`config.mk`:
```
export PLATFORM = asap7
export DESIGN_NAME = hamming_secded_stream_decoder
export DESIGN_NICKNAME = d
export VERILOG_FILES = /design/src/rtl/hamming_pkg.sv /design/src/rtl/hamming_secded_core.sv /design/src/rtl/hamming_secded_stream_decoder.sv
export SDC_FILE = /design/constraint.sdc
export NUM_CORES = 1
export LEC_CHECK = 0
export BUFFER_PORTS_ARGS = -buffer_cell BUFx2_ASAP7_75t_R
export CAP_MARGIN = 20
export CORE_MARGIN = 1.2
export CORE_UTILIZATION = 44
export CORNER = BC
export CTS_BUF_LIST = BUFx4_ASAP7_75t_R BUFx8_ASAP7_75t_R BUFx16f_ASAP7_75t_R
export CTS_CLUSTER_DIAMETER = 15
export DETAILED_ROUTE_END_ITERATION = 16
export GPL_TIMING_DRIVEN = 0
export PLACE_DENSITY = 0.74
export SYNTH_ARGS = -nofsm -noshare
export SYNTH_HDL_FRONTEND = slang
export SYNTH_SLANG_ARGS = --single-unit
```
`constraint.sdc`:
```
# times in ps, capacitances in fF
create_clock -name clk -period 260 [get_ports clk]
set_input_delay 39 -clock clk [delete_from_list [all_inputs] [get_ports clk]]
set_output_delay 39 -clock clk [all_outputs]
set_load 5 [all_outputs]
```
`src/rtl/hamming_pkg.sv`:
```
// Shared types, status codes and elaboration-time helpers for the SECDED decoder.
// The helpers place the parity and data bits inside the codeword.
package hamming_pkg;

  typedef logic [1:0] status_t;

  localparam status_t ST_CLEAN  = 2'b00;
  localparam status_t ST_CORR   = 2'b01;
  localparam status_t ST_UNCORR = 2'b10;

  // Smallest P with 2^P >= data_w + P + 1.
  function automatic int calc_parity_bits(input int data_w);
    int p;
    p = 0;
    for (int i = 1; i <= 8; i++) begin
      if (p == 0 && (1 << i) >= data_w + i + 1) p = i;
    end
    return p;
  endfunction

  function automatic bit is_pow2(input int n);
    return (n > 0) && ((n & (n - 1)) == 0);
  endfunction

  // Codeword position of data bit k: the k-th non-power-of-two position above 0.
  function automatic int data_pos(input int k);
    int cnt;
    int pos;
    cnt = 0;
    pos = 0;
    for (int i = 3; i < 256; i++) begin
      if (!is_pow2(i)) begin
        if (cnt == k && pos == 0) pos = i;
        cnt++;
      end
    end
    return pos;
  endfunction

endpackage

```
`src/rtl/hamming_secded_core.sv`:
```
// Combinational SECDED logic. The syndrome side works on the incoming codeword.
// The correction side works on the codeword held in stage 1.
module hamming_secded_core
  import hamming_pkg::*;
#(
  parameter  int DATA_W = 8,
  localparam int P      = calc_parity_bits(DATA_W),
  localparam int CODE_W = DATA_W + P + 1
) (
  input  logic [CODE_W-1:0] code,
  output logic [P-1:0]      syndrome,
  output logic              parity,
  input  logic [CODE_W-1:0] held_code,
  input  logic [P-1:0]      held_syndrome,
  input  logic              held_parity,
  output logic [DATA_W-1:0] data,
  output logic [1:0]        status
);

  logic [CODE_W-1:0] fixed;
  logic              unused_fixed;

  always_comb begin
    syndrome = '0;
    for (int i = 1; i < CODE_W; i++) begin
      if (code[i]) syndrome = syndrome ^ P'(i);
    end
  end

  assign parity = ^code;

  // A syndrome pointing past the last position cannot be a single-bit error.
  always_comb begin
    fixed  = held_code;
    status = ST_CLEAN;
    if (held_syndrome == '0) begin
      status = held_parity ? ST_CORR : ST_CLEAN;
    end else if (!held_parity) begin
      status = ST_UNCORR;
    end else if (int'(held_syndrome) > CODE_W - 1) begin
      status = ST_UNCORR;
    end else begin
      status = ST_CORR;
      for (int i = 1; i < CODE_W; i++) begin
        if (held_syndrome == P'(i)) fixed[i] = ~fixed[i];
      end
    end
  end

  for (genvar k = 0; k < DATA_W; k++) begin : g_extract
    assign data[k] = fixed[data_pos(k)];
  end

  assign unused_fixed = ^fixed;

endmodule

```
`src/rtl/hamming_secded_stream_decoder.sv`:
```
// Two-stage pipelined SECDED decoder with valid/ready handshake,
// saturating error counters and a sticky first-uncorrectable capture.
module hamming_secded_stream_decoder
  import hamming_pkg::*;
#(
  parameter  int DATA_W = 8,
  parameter  int CNT_W  = 16,
  localparam int P      = calc_parity_bits(DATA_W),
  localparam int CODE_W = DATA_W + P + 1
) (
  input  logic              clk,
  input  logic              rst,
  input  logic              in_valid,
  output logic              in_ready,
  input  logic [CODE_W-1:0] in_code,
  output logic              out_valid,
  input  logic              out_ready,
  output logic [DATA_W-1:0] out_data,
  output logic [1:0]        out_status,
  output logic [P-1:0]      out_syndrome,
  input  logic              clr_cnt,
  output logic [CNT_W-1:0]  corr_cnt,
  output logic [CNT_W-1:0]  uncorr_cnt,
  output logic              first_err_valid,
  output logic [P-1:0]      first_err_syn
);

  localparam logic [CNT_W-1:0] CNT_MAX = '1;

  logic              en;
  logic              xfer;
  logic              s1_valid;
  logic [CODE_W-1:0] s1_code;
  logic [P-1:0]      s1_syndrome;
  logic              s1_parity;
  logic [P-1:0]      syndrome;
  logic              parity;
  logic [DATA_W-1:0] fixed_data;
  status_t           fixed_status;
  logic [CNT_W-1:0]  corr_next;
  logic [CNT_W-1:0]  uncorr_next;
  logic              first_valid_next;
  logic [P-1:0]      first_syn_next;

  // Both stages advance together; a stalled output freezes the whole pipe.
  assign en       = !out_valid || out_ready;
  assign in_ready = en;
  assign xfer     = out_valid && out_ready;

  hamming_secded_core #(
    .DATA_W(DATA_W)
  ) core (
    .code          (in_code),
    .syndrome      (syndrome),
    .parity        (parity),
    .held_code     (s1_code),
    .held_syndrome (s1_syndrome),
    .held_parity   (s1_parity),
    .data          (fixed_data),
    .status        (fixed_status)
  );

  always_ff @(posedge clk) begin
    if (rst) begin
      s1_valid    <= 1'b0;
      s1_code     <= '0;
      s1_syndrome <= '0;
      s1_parity   <= 1'b0;
    end else if (en) begin
      s1_valid    <= in_valid;
      s1_code     <= in_code;
      s1_syndrome <= syndrome;
      s1_parity   <= parity;
    end
  end

  always_ff @(posedge clk) begin
    if (rst) begin
      out_valid    <= 1'b0;
      out_data     <= '0;
      out_status   <= ST_CLEAN;
      out_syndrome <= '0;
    end else if (en) begin
      out_valid    <= s1_valid;
      out_data     <= fixed_data;
      out_status   <= fixed_status;
      out_syndrome <= s1_syndrome;
    end
  end

  // Clear is applied first so a transfer in the same cycle still counts once.
  always_comb begin
    corr_next        = clr_cnt ? '0 : corr_cnt;
    uncorr_next      = clr_cnt ? '0 : uncorr_cnt;
    first_valid_next = clr_cnt ? 1'b0 : first_err_valid;
    first_syn_next   = clr_cnt ? '0 : first_err_syn;
    if (xfer && out_status == ST_CORR && corr_next != CNT_MAX) begin
      corr_next = corr_next + CNT_W'(1);
    end
    if (xfer && out_status == ST_UNCORR) begin
      if (uncorr_next != CNT_MAX) uncorr_next = uncorr_next + CNT_W'(1);
      if (!first_valid_next) begin
        first_valid_next = 1'b1;
        first_syn_next   = out_syndrome;
      end
    end
  end

  always_ff @(posedge clk) begin
    if (rst) begin
      corr_cnt        <= '0;
      uncorr_cnt      <= '0;
      first_err_valid <= 1'b0;
      first_err_syn   <= '0;
    end else begin
      corr_cnt        <= corr_next;
      uncorr_cnt      <= uncorr_next;
      first_err_valid <= first_valid_next;
      first_err_syn   <= first_syn_next;
    end
  end

endmodule

```
=== Word level (Yosys, flattened, before mapping) ===
Index checks and enable logic that the tools add are counted.

* Register bits after elaboration: 71
* Input bits: 18
* Output and inout port bits: 53
* Logic and storage cells: 103

* Add/sub/neg operators: 2
* $lt $le $gt $ge: 1
* Equality and inequality tests: 16
* Multiplexer cells: 41
* Bitwise logic cells: 23
* Reduce and logical (&&, ||, !) cells: 8

{| class="wikitable"
|+ Operators by type and width
! operator !! number
|-
| two-way mux 16 bit || 5
|-
| two-way mux 12 bit || 3
|-
| adder 16 x 1 -> 16 bit (second input constant) || 2
|-
| two-way mux 4 bit || 8
|-
| != test 16 bit (second input constant) || 2
|-
| == test 4 bit (second input constant) || 5
|-
| == test 4 x 3 -> 1 bit (second input constant) || 4
|-
| two-way mux 1 bit || 16
|-
| XOR reduction 13 bit || 1
|-
| two-way mux 3 bit || 4
|-
| inverter 1 bit || 12
|-
| inverter 2 bit || 6
|-
| two-way mux 2 bit || 5
|-
| == test 4 x 2 -> 1 bit (second input constant) || 2
|-
| inverter 3 bit || 2
|-
| == test 4 x 1 -> 1 bit (second input constant) || 1
|-
| > comparator 4 bit (second input constant) || 1
|-
| logical AND 1 bit || 4
|-
| logical NOT 4 bit || 1
|-
| inverter 1 bit (first input constant) || 3
|-
| == test 2 x 1 -> 1 bit (second input constant) || 1
|-
| == test 2 bit (second input constant) || 1
|-
| logical NOT 1 bit || 1
|-
| logical OR 1 bit || 1
|}

=== Longest topological paths before layout ===
Gate-level depths: netlist of the first run.

* Depth in word-level cells: 20
* Depth in mapped cells: 7
* Depth with buffers taken out: 5

=== Hierarchy ===
A second synthesis of the first run with hierarchy kept.

* Cells, all modules: 441
* Area, all modules: 55.594 µm²

{| class="wikitable"
|+ Modules (own cells, without submodules)
! module !! instances !! cells an instance !! area each (µm²) !! sequential area each (µm²)
|-
| hamming_secded_stream_decoder || 1 || 391 || 49.149 || 20.704
|-
| hamming_secded_core || 1 || 50 || 6.444 || 0.000
|}

=== Least setup slack after synthesis of the first run ===
Ideal clock, no wire load.

* Path kind: input-to-reg
* Start: input clr_cnt
* End: register uncorr_cnt[6]
* Setup time: 15.0 ps
* Arrival time: 211.5 ps
* Required time: 245.0 ps
* Setup slack: 33.4 ps
* Stages: 6
* Buffers on the path: 1
* Cells stage by stage: BUFx6f OR5x1 OR5x1 OR4x2 XNOR2x2 AND2x2

* Word-level cells in the longest chain between the ends: 4
* Elaborated cells between the ends (all ways): 5
* Those cells by class: add/sub: 1; eq/ne: 1; mux: 3

{| class="wikitable"
|+ Ends and longest elaborated chain
! item !! RTL line !! text
|-
| start, declared || hamming_secded_stream_decoder.sv:21 || <nowiki>input logic clr_cnt,</nowiki>
|-
| two-way mux 16 bit (*) || hamming_secded_stream_decoder.sv:94 || <nowiki>uncorr_next = clr_cnt ? '0 : uncorr_cnt;</nowiki>
|-
| adder 16 x 1 -> 16 bit or != test 16 bit (tied branches) || hamming_secded_stream_decoder.sv:101 || <nowiki>if (uncorr_next != CNT_MAX) uncorr_next = uncorr_next + CNT_W'(1);</nowiki>
|-
| two-way mux 16 bit || hamming_secded_stream_decoder.sv:101 ||
|-
| two-way mux 16 bit (*) || hamming_secded_stream_decoder.sv:100 || <nowiki>if (xfer && out_status == ST_UNCORR) begin</nowiki>
|-
| end signal, assigned || hamming_secded_stream_decoder.sv:117 || <nowiki>uncorr_cnt <= uncorr_next;</nowiki>
|-
| end, declared || hamming_secded_stream_decoder.sv:23 || <nowiki>output logic [CNT_W-1:0] uncorr_cnt,</nowiki>
|}

Every way passes the cells marked *; elsewhere a longest branch is shown, timed or not.
A chain may end at the register's enable or synchronous reset.

=== Final worst setup path of the first run ===
* Start: register out_valid
* End: output in_ready

* Word-level cells in the longest chain between the ends: 2

{| class="wikitable"
|+ Ends and longest elaborated chain
! item !! RTL line !! text
|-
| start, declared || hamming_secded_stream_decoder.sv:16 || <nowiki>output logic out_valid,</nowiki>
|-
| start signal, assigned || hamming_secded_stream_decoder.sv:84 || <nowiki>out_valid <= s1_valid;</nowiki>
|-
| logical NOT 1 bit || hamming_secded_stream_decoder.sv:46 || <nowiki>assign en = !out_valid || out_ready;</nowiki>
|-
| logical OR 1 bit || hamming_secded_stream_decoder.sv:46 ||
|-
| end, declared || hamming_secded_stream_decoder.sv:14 || <nowiki>output logic in_ready,</nowiki>
|}

Every way passes these cells.

==> run summary, run 1 <==
Status -> finished clean
Largest net degree at the start of global routing -> 11
Max-slew headroom -> 0.846
Drt initial violations -> 95
Worst-path fanout max -> 10
Leakage -> 38.7 nW
Detailed placer's ending HPWL -> 808 µm
Register share of total power -> 0.491
Final Hold Viols -> 0
Gr ovfl total -> 0
Critical Path Source -> out_valid
Most common cell in the synthesized netlist -> DFFHQNx1
Setup_tns -> 0 ps
Clock power frac -> 0.316
Total die area -> 175 µm²
Synthesized net count -> 419
Largest family of logic cells by synthesized area -> simple AND/OR/NAND/NOR gates
Synth cell count leaders -> DFFHQNx1 (66), INVx1 (63), XNOR2x2 (31)
Synthesized flop and latch total -> 66
Hold Buf Count CTS -> 0
WL/cell -> 1.82 µm
Pre-antenna DRT Iters -> 4
Crit start category -> register
Cell count after synthesis -> 401
Peak VDD IR -> 0.00478 V
PostCTS Resize Cnt -> 0
Post-synthesis cell type count -> 27
Internal power -> 0.000644 W
Skew final -> 2.60 ps
Hold/Removal Path Class -> input port to register
R2r worst-path depth -> 6
Vias/cell -> 6.71
Ports -> 71
Final wirelength -> 1.03 mm
Post-synth top flop -> DFFHQNx1
Global-route wire length before repair -> 1.65 mm
Compound-Gate Fraction of Synth Area -> 0.171
Core area -> 113 µm²
Worst r2r src -> corr_cnt[0]
Final setup violation count -> 0
Register area share after synthesis -> 0.373
Top layer in use -> M5
Gpl congestion -> 0.542
Starting Density -> 0.455
Comb pwr share -> 0.194
Yosys top cell by area -> DFFHQNx1
Fmax -> 4210 MHz
Synth async-reset ratio -> 0
RR Endpoint -> corr_cnt[13]
Number of I/O port buffers -> 69
Area contributors post-synth -> DFFHQNx1 (37%), XNOR2x2 (9.6%), OA211x2 (6.6%)
Clock-pin slew on the worst setup and hold paths -> 15 ps
Setup bufs post-CTS -> 0
Die Span Y -> 13.2 µm
M2 Routed Length -> 399 µm
Average cell area after synthesis -> 0.129 µm²
CTS buffer count -> 9
GRT Util Overall -> 0.0718
Fill count -> 596
Post-synthesis xor/xnor area fraction -> 0.121
RSZ-0062 raised after global routing -> no
Via count -> 3775
Ratio of cells with drive above 1 in the final layout -> 0.445
Final min period -> 238 ps
CTS tree -> built
Worst hold endpoint -> corr_cnt[8]
Worst Path Arrival -> 199 ps
R2R Setup Slk -> 23 ps
Wire length on M4 -> 87 µm
Final nets -> 499
Area growth syn-to-layout -> 17.4%
Clock Latency Late Sink -> 46 ps
Vias in the first global route -> 3579
Worst path required time -> 221 ps
Pwr per Cell Area -> 14600 nW/µm²
Clock sinks -> 66
Final slew viol count -> 0
DIE WIDTH -> 13.2 µm
Slew @ Worst Pin -> 49.3 ps
Critical path type -> register to output pin
Post-synth top area share -> 0.373
M3 wire length -> 501 µm
Worst hold stages -> 2
Worst Setup End Kind -> output pin
Switching power -> 0.000239 W
Period utilization -> 0.914
H-tree levels -> 3
Synth Warn # -> 1
Min-delay src -> rst
Number of max-cap violations -> 0
Adder-cell share of the synthesized area -> 0
Antenna diodes -> 0
Max Root-Sink Buffers -> 2
Simple-gate share of the synthesized area -> 0.252
Sw frac -> 0.270
Core Rows -> 39
DRC -> 0
Final ANT Viol Nets -> 0
Synth Cell Area -> 51.5 µm²
Clock root buffer master -> BUFx4
Design area -> 60.5 µm²
Cell Area, Placed -> 58.8 µm²
## final cells by class
class	instances	area, µm²	area share
repair buffers	69	5.03	0.0831
clock inverters	2	0.131	0.00217
clock buffers	13	1.55	0.0255
inverters	63	2.76	0.0455
well taps	78	2.27	0.0376
flip-flops and latches	66	19.2	0.318
plain buffers	19	1.46	0.0241
multi-input cells	253	28.1	0.464
## metal layers
| metal | track usage | up-vias |
|---|---|---|
| M1 | - | 1516 |
| M2 | 0.153 | 2006 |
| M3 | 0.148 | 200 |
| M4 | 0.0244 | 53 |
| M5 | 0.0249 | 0 |
| M6 | 0 | 0 |
| M7 | 0 | - |
## registers in the layout, summed over array words and instances, names as in the netlist
register	count
s1_parity	1
out_status	2
out_valid	1
out_data	8
out_syndrome	4
uncorr_cnt	16
s1_code	8
corr_cnt	16
first_err_syn	4
s1_syndrome	4
s1_valid	1
first_err_valid	1
## layout by cell type (no fill, tap or decap), drive strengths merged
master / synthesis / final
AND5: 1 / 1
NOR2: 16 / 16
AO22: 2 / 2
AND4: 10 / 10
AOI21: 10 / 10
AO21: 11 / 11
OR4: 9 / 9
AND3: 8 / 8
OA21: 10 / 10
XOR2: 8 / 8
OR2: 7 / 7
AOI211: 4 / 4
OAI22: 2 / 2
OR3: 17 / 17
BUF: 19 / 101
NOR3: 3 / 3
OR5: 16 / 16
NAND2: 23 / 23
XNOR2: 31 / 31
INV: 63 / 65
AO32: 1 / 1
OA211: 29 / 29
DFFHQN: 66 / 66
AND2: 27 / 27
OAI21: 8 / 8
## power by group through the flow
stage,registers (W),logic [W],clock network (W)
3_3_place_gp,0.000445,0.000170,0
3_5_place_dp,0.000446,0.000171,0
5_1_grt,0.000434,0.000178,0.000294
4_1_cts,0.000433,0.000172,0.000281
6_report,0.000433,0.000171,0.000278
2_1_floorplan,0.000443,0.000139,0
## worst max-delay path, cell delays in order (launching register included)
cell and delay (ps):
DFFHQNx1 37, BUFx2 21, NOR2x1 20, INVx1 19, BUFx2 29, BUFx2 25
## metrics by stage
stage | std cells | total power [W] | worst slack (ps) | hold slack [ps] | util
3_5_place_dp | 548 | 0.000617 | 2.09 | 38.6 | 0.520
3_3_place_gp | 548 | 0.000615 | 2.67 | 37.9 | 0.520
5_1_grt | 563 | 0.000905 | 11.9 | 7.72 | 0.535
6_report | 563 | 0.000882 | 22.4 | 8.08 | 0.535
2_1_floorplan | 401 | 0.000583 | 33.4 | 36.9 | -
4_1_cts | 563 | 0.000886 | 21.6 | 7.45 | 0.535
## cell families after synthesis
family | after synthesis
AND/OR/NAND/NOR | 137
flip-flops | 66
AO/OA/AOI/OAI | 77
XOR/XNOR | 39
buffers and inverters | 82
## worst max path at each step
stage	to	cells after the start
5_1_grt	in_ready	5
2_1_floorplan	uncorr_cnt[6]	6
6_report	in_ready	5
3_5_place_dp	uncorr_cnt[6]	7
4_1_cts	in_ready	5
3_3_place_gp	uncorr_cnt[6]	7
Note: power is estimated with default switching activity, not from simulation.
==> run 2, diff against run 1 <==
==> constraint.sdc (replaced) <==
# times in ps, capacitances in fF
create_clock -name clk -period 260 [get_ports clk]
set_input_delay 26 -clock clk [delete_from_list [all_inputs] [get_ports clk]]
set_output_delay 26 -clock clk [all_outputs]
set_load 5 [all_outputs]
==> run 2 against run 1 <==
Compared with the run above:
- non-clock buffer count is 3 higher
- final area up 0.36%
- setup slack better by 0.84 ps
- sequential share of layout area shrank 0.11 points
- via count increased by 0.66%
- register-to-register slack is essentially flat
- sequential cell count unchanged
- total power barely moved
- combinational power is essentially flat
- clock power barely moved
- count of clock-buffer cells in the layout did not move
- first-iteration DRC count fell by 17%
- largest power group unchanged
- highest routed layer unchanged
==> run summary, run 2 (same netlist as run 1, synthesis figures left out) <==
Status -> finished clean
Crit path max-delay family -> simple AND/OR/NAND/NOR gates
Internal power -> 0.000645 W
Clock root buffer master -> BUFx4
Largest net degree at the start of global routing -> 11
Core Rows -> 39
H-tree levels -> 3
Crit path largest cell delay -> 51 ps
Final Hold Viols -> 0
WP depth -> 6
Comb pwr share -> 0.195
Hold slack -> 2.55 ps
Vias/cell -> 6.71
Gr ovfl total -> 0
Setup crit end -> corr_cnt[13]
Global-route wire length before repair -> 1.65 mm
Fill count -> 592
Design area -> 60.7 µm²
Most frequent cells in the layout -> BUFx2 (90), DFFHQNx1 (66), INVx1 (63)
Starting Density -> 0.455
Pwr per Cell Area -> 14500 nW/µm²
CTS buffer count -> 9
Cell Area, Placed -> 58.8 µm²
CP most frequent cell -> OA211x2
Die Span Y -> 13.2 µm
Sw frac -> 0.269
Fmax -> 4220 MHz
Antenna diodes -> 0
Detailed placer's ending HPWL -> 808 µm
Leakage -> 38.8 nW
Worst r2r src -> corr_cnt[0]
Final wirelength -> 1.03 mm
Worst Setup End Kind -> register
Max Root-Sink Buffers -> 2
DIE WIDTH -> 13.2 µm
Via count -> 3800
R2R Setup Slk -> 23 ps
Ports -> 71
Ratio of cells with drive above 1 in the final layout -> 0.449
Most common cell after layout, fill and taps aside -> BUFx2
Total die area -> 175 µm²
Worst hold stages -> 2
Setup bufs post-CTS -> 0
Clock-pin slew on the worst setup and hold paths -> 16 ps
Worst Path Arrival -> 280 ps
Worst-path fanout max -> 8
Final nets -> 502
Register share of total power -> 0.491
Clock power frac -> 0.315
Worst-path cell chain -> OR5x1 -> OR4x1 -> OA211x2 -> BUFx2 -> OA211x2 -> OA21x2
Number of max-cap violations -> 0
Pre-antenna DRT Iters -> 4
Power consumption -> 0.000882 W
Max-slew headroom -> 0.847
Final Non-Filler Cells -> 566
Setup_tns -> 0 ps
RSZ-0062 raised after global routing -> no
DP Cell Count -> 548
RR Endpoint -> corr_cnt[13]
Gpl congestion -> 0.542
Worst Path Buf+Inv -> 1
Sequential cell area -> 19.2 µm²
Drt initial violations -> 79
Final slew viol count -> 0
Core area -> 113 µm²
Critical Path Source -> corr_cnt[0]
Slew @ Worst Pin -> 48.9 ps
Crit start category -> register
WL/cell -> 1.82 µm
CTS tree -> built
Regs by FF count -> corr_cnt (16), uncorr_cnt (16)
R2r worst-path depth -> 6
DRC -> 0
Final min period -> 237 ps
GRT Util Overall -> 0.0719
Period utilization -> 0.911
Number of I/O port buffers -> 69
Area growth syn-to-layout -> 17.9%
Clock Latency Late Sink -> 46 ps
Max stage delay cell, worst path -> DFFHQNx1
Vias in the first global route -> 3593
Final setup violation count -> 0
Critical path type -> register to register
Multi-input gate area in the final layout -> 28.1 µm²
Skew final -> 2.44 ps
Worst path required time -> 303 ps
Peak VDD IR -> 0.00478 V
Final ANT Viol Nets -> 0
Switching power -> 0.000238 W
Hold/Removal Path Class -> input port to register
Clock sinks -> 66
run 2: changes by cell type in the layout (fill, tap and decap cells not counted):
cell   before  now
BUFx2      87   90
run 2: cell type report:
class,count,share of cell area
Buffer,19,0.0240
Sequential cell,66,0.317
Timing Repair Buffer,72,0.0864
Multi-Input combinational cell,253,0.462
Clock buffer,13,0.0254
Inverter,63,0.0454
Tap cell,78,0.0374
Clock inverter,2,0.00216
run 2: how the worst min path moves through the flow:
| stage | endpoint | slack, ps | start |
|---|---|---|---|
| 5_1_grt | s1_code[5] | 0.3 | in_code[5] |
| 3_5_place_dp | out_valid | 39 | s1_valid |
| 3_3_place_gp | out_valid | 38 | s1_valid |
| 4_1_cts | s1_code[10] | 0.2 | in_code[10] |
| 6_report | s1_code[5] | 3 | in_code[5] |
| 2_1_floorplan | out_valid | 37 | s1_valid |
run 2: power by group through the flow:
stage / logic, W / clock network (W) / registers (W)
floorplan: 0.000139 / 0 / 0.000443
global placement: 0.000170 / 0 / 0.000445
detailed placement: 0.000171 / 0 / 0.000446
CTS: 0.000173 / 0.000281 / 0.000433
global route: 0.000179 / 0.000294 / 0.000434
finish: 0.000172 / 0.000278 / 0.000433
run 2: timing repair:
item                                   CTS  global route
hold buffers                             2             1
setup endpoints to repair                0             0
resized for setup                        0             0
endpoints found under the hold margin    3             1
run 2: per-layer routing:
metal	vias up	wire [µm]	track usage
M1	1522	-	-
M2	2015	396	0.153
M3	210	504	0.148
M4	53	88	0.0244
M5	0	39	0.0244
M6	0	0	0
M7	-	0	0
run 2: stage by stage:
stage               setup slack [ps]  utilization
floorplan                       36.3            -
global placement                15.7        0.520
detailed placement              15.1        0.520
CTS                             23.8        0.536
global route                    17.9        0.537
finish                          23.2        0.537
==> run 3, diff against run 2 <==
- BUFFER_PORTS_ARGS: -buffer_cell BUFx2_ASAP7_75t_R -> -buffer_cell BUFx4_ASAP7_75t_R
==> run 3 against run 2 <==
Compared with the run above:
- hold slack gained 2.7 ps
- global-route usage is essentially flat
- sequential share of layout area shrank 0.94 points
- total power grew 1.2%
- sequential cell count is the same
- fmax shrank 0.50%
- clock power is essentially flat
- highest routed layer unchanged
==> run summary, run 3 (same netlist as run 1, synthesis figures left out) <==
Worst path required time -> 304 ps
Via count -> 3763
Core area -> 113 µm²
Max-slew headroom -> 0.840
Hold/Removal Path Class -> input port to register
Period utilization -> 0.915
Max Root-Sink Buffers -> 2
WL/cell -> 1.80 µm
CTS buffer count -> 9
GRT Util Overall -> 0.0718
Vias in the first global route -> 3546
Slew @ Worst Pin -> 51.2 ps
Max stage delay cell, worst path -> DFFHQNx1
Global-route wire length before repair -> 1.65 mm
Area growth syn-to-layout -> 21.5%
M2 Routed Length -> 398 µm
CP most frequent cell -> OA211x2
Multi-input gate area in the final layout -> 28.1 µm²
Largest net degree at the start of global routing -> 11
Final ANT Viol Nets -> 0
PostCTS Resize Cnt -> 0
Final core utilization -> 0.553
Clock root buffer master -> BUFx4
Regs by FF count -> corr_cnt (16), uncorr_cnt (16)
Clock sinks -> 66
DIE WIDTH -> 13.2 µm
Register share of total power -> 0.485
Ratio of cells with drive above 1 in the final layout -> 0.447
Worst Path Arrival -> 282 ps
Worst-path fanout max -> 8
Die Span Y -> 13.2 µm
Pwr per Cell Area -> 14300 nW/µm²
Final slew viol count -> 0
Status -> finished clean
Most frequent cells in the layout -> BUFx4 (79), DFFHQNx1 (66), INVx1 (63)
Final Hold Viols -> 0
RSZ-0062 raised after global routing -> no
Core Rows -> 39
Gpl congestion -> 0.555
Wire length on M4 -> 83 µm
Clock Latency Late Sink -> 46 ps
Antenna diodes -> 0
Clock-pin slew on the worst setup and hold paths -> 16 ps
Clock power frac -> 0.314
Pre-antenna DRT Iters -> 4
Final min period -> 238 ps
Final setup violation count -> 0
Gr ovfl total -> 0
Number of I/O port buffers -> 69
Worst-path cell chain -> OR5x1 -> OR4x1 -> OA211x2 -> BUFx2 -> OA211x2 -> OA21x2
Sequential cell area -> 19.2 µm²
Peak VDD IR -> 0.00580 V
Critical path type -> register to register
Skew final -> 2.39 ps
M3 wire length -> 495 µm
Number of max-cap violations -> 0
Fill count -> 605
Crit start category -> register
H-tree levels -> 3
Comb pwr share -> 0.201
Total die area -> 175 µm²
DRC -> 0
Drt initial violations -> 48
Final wirelength -> 1.02 mm
Most common cell after layout, fill and taps aside -> BUFx4
Final nets -> 500
Starting Density -> 0.455
Setup_tns -> 0 ps
Hold slack -> 5.30 ps
Ports -> 71
Vias/cell -> 6.67
Detailed placer's ending HPWL -> 803 µm
CTS tree -> built
Worst Setup End Kind -> register
Sw frac -> 0.269
Internal power -> 0.000653 W
Crit path largest cell delay -> 47 ps
Leakage -> 41.3 nW
Fmax -> 4200 MHz
Switching power -> 0.000240 W
==> run 3: cell count changes in the layout (fill, tap and decap cells not counted) <==
| cell | before | now |
|---|---|---|
| BUFx2 | 90 | 19 |
| BUFx4 | 10 | 79 |
==> run 3: layout make-up <==
cell class,count,area share
buffer,19,0.0233
sequential,66,0.307
tap,78,0.0363
clock buffer,13,0.0247
multi-input combinational,253,0.449
clock inverter,2,0.00210
timing repair buffer,70,0.114
inverter,63,0.0440
==> run 3: power by group through the flow <==
stage	registers, W	logic, W	clock network (W)
after global routing	0.000434	0.000187	0.000295
final	0.000433	0.000180	0.000281
after CTS	0.000433	0.000181	0.000282
after floorplan	0.000443	0.000139	0
after detailed placement	0.000446	0.000180	0
after global placement	0.000445	0.000179	0
==> run 3: timing repair <==
action / in CTS / in global routing
hold buffers: 1 / 0
hold endpoints to repair: 2 / 0
setup endpoints to repair: 0 / 0
setup buffers: 0 / 0
==> run 3: critical path: cells and delay by family (launching register included) <==
family / cells / cell delay (ps)
compound gates: 3 / 78
buf+inv: 1 / 22
flops: 1 / 47
simple gates: 2 / 87
==> run 3: metal layers <==
layer | track usage | vias to the layer above | share of wire
M7 | 0 | - | 0
M6 | 0 | 0 | 0
M5 | 0.0274 | 0 | 0.037
M4 | 0.0217 | 46 | 0.082
M3 | 0.146 | 210 | 0.49
M2 | 0.155 | 1989 | 0.39
M1 | - | 1518 | -
==> run 3: path summary, 6_finish.rpt <==
| kind | startpoint | to | slack [ps] | cells after the start |
|---|---|---|---|---|
| setup / recovery | corr_cnt[3] | corr_cnt[13] | 22 | 6 |
| hold / removal | in_valid | s1_valid | 5 | 2 |
| setup reg to reg | corr_cnt[3] | corr_cnt[13] | 22 | 6 |
| hold reg to reg | s1_valid | out_valid | 39 | 1 |
==> run 3: stage by stage <==
step	instance area, µm²	instances	power, W	worst slack, ps
5_1_grt	62.6	564	0.000916	18.3
2_1_floorplan	51.5	401	0.000583	36.3
3_3_place_gp	60.9	548	0.000625	13.2
3_5_place_dp	60.9	548	0.000626	12.6
4_1_cts	62.6	564	0.000895	24.8
6_report	62.6	564	0.000893	22.0
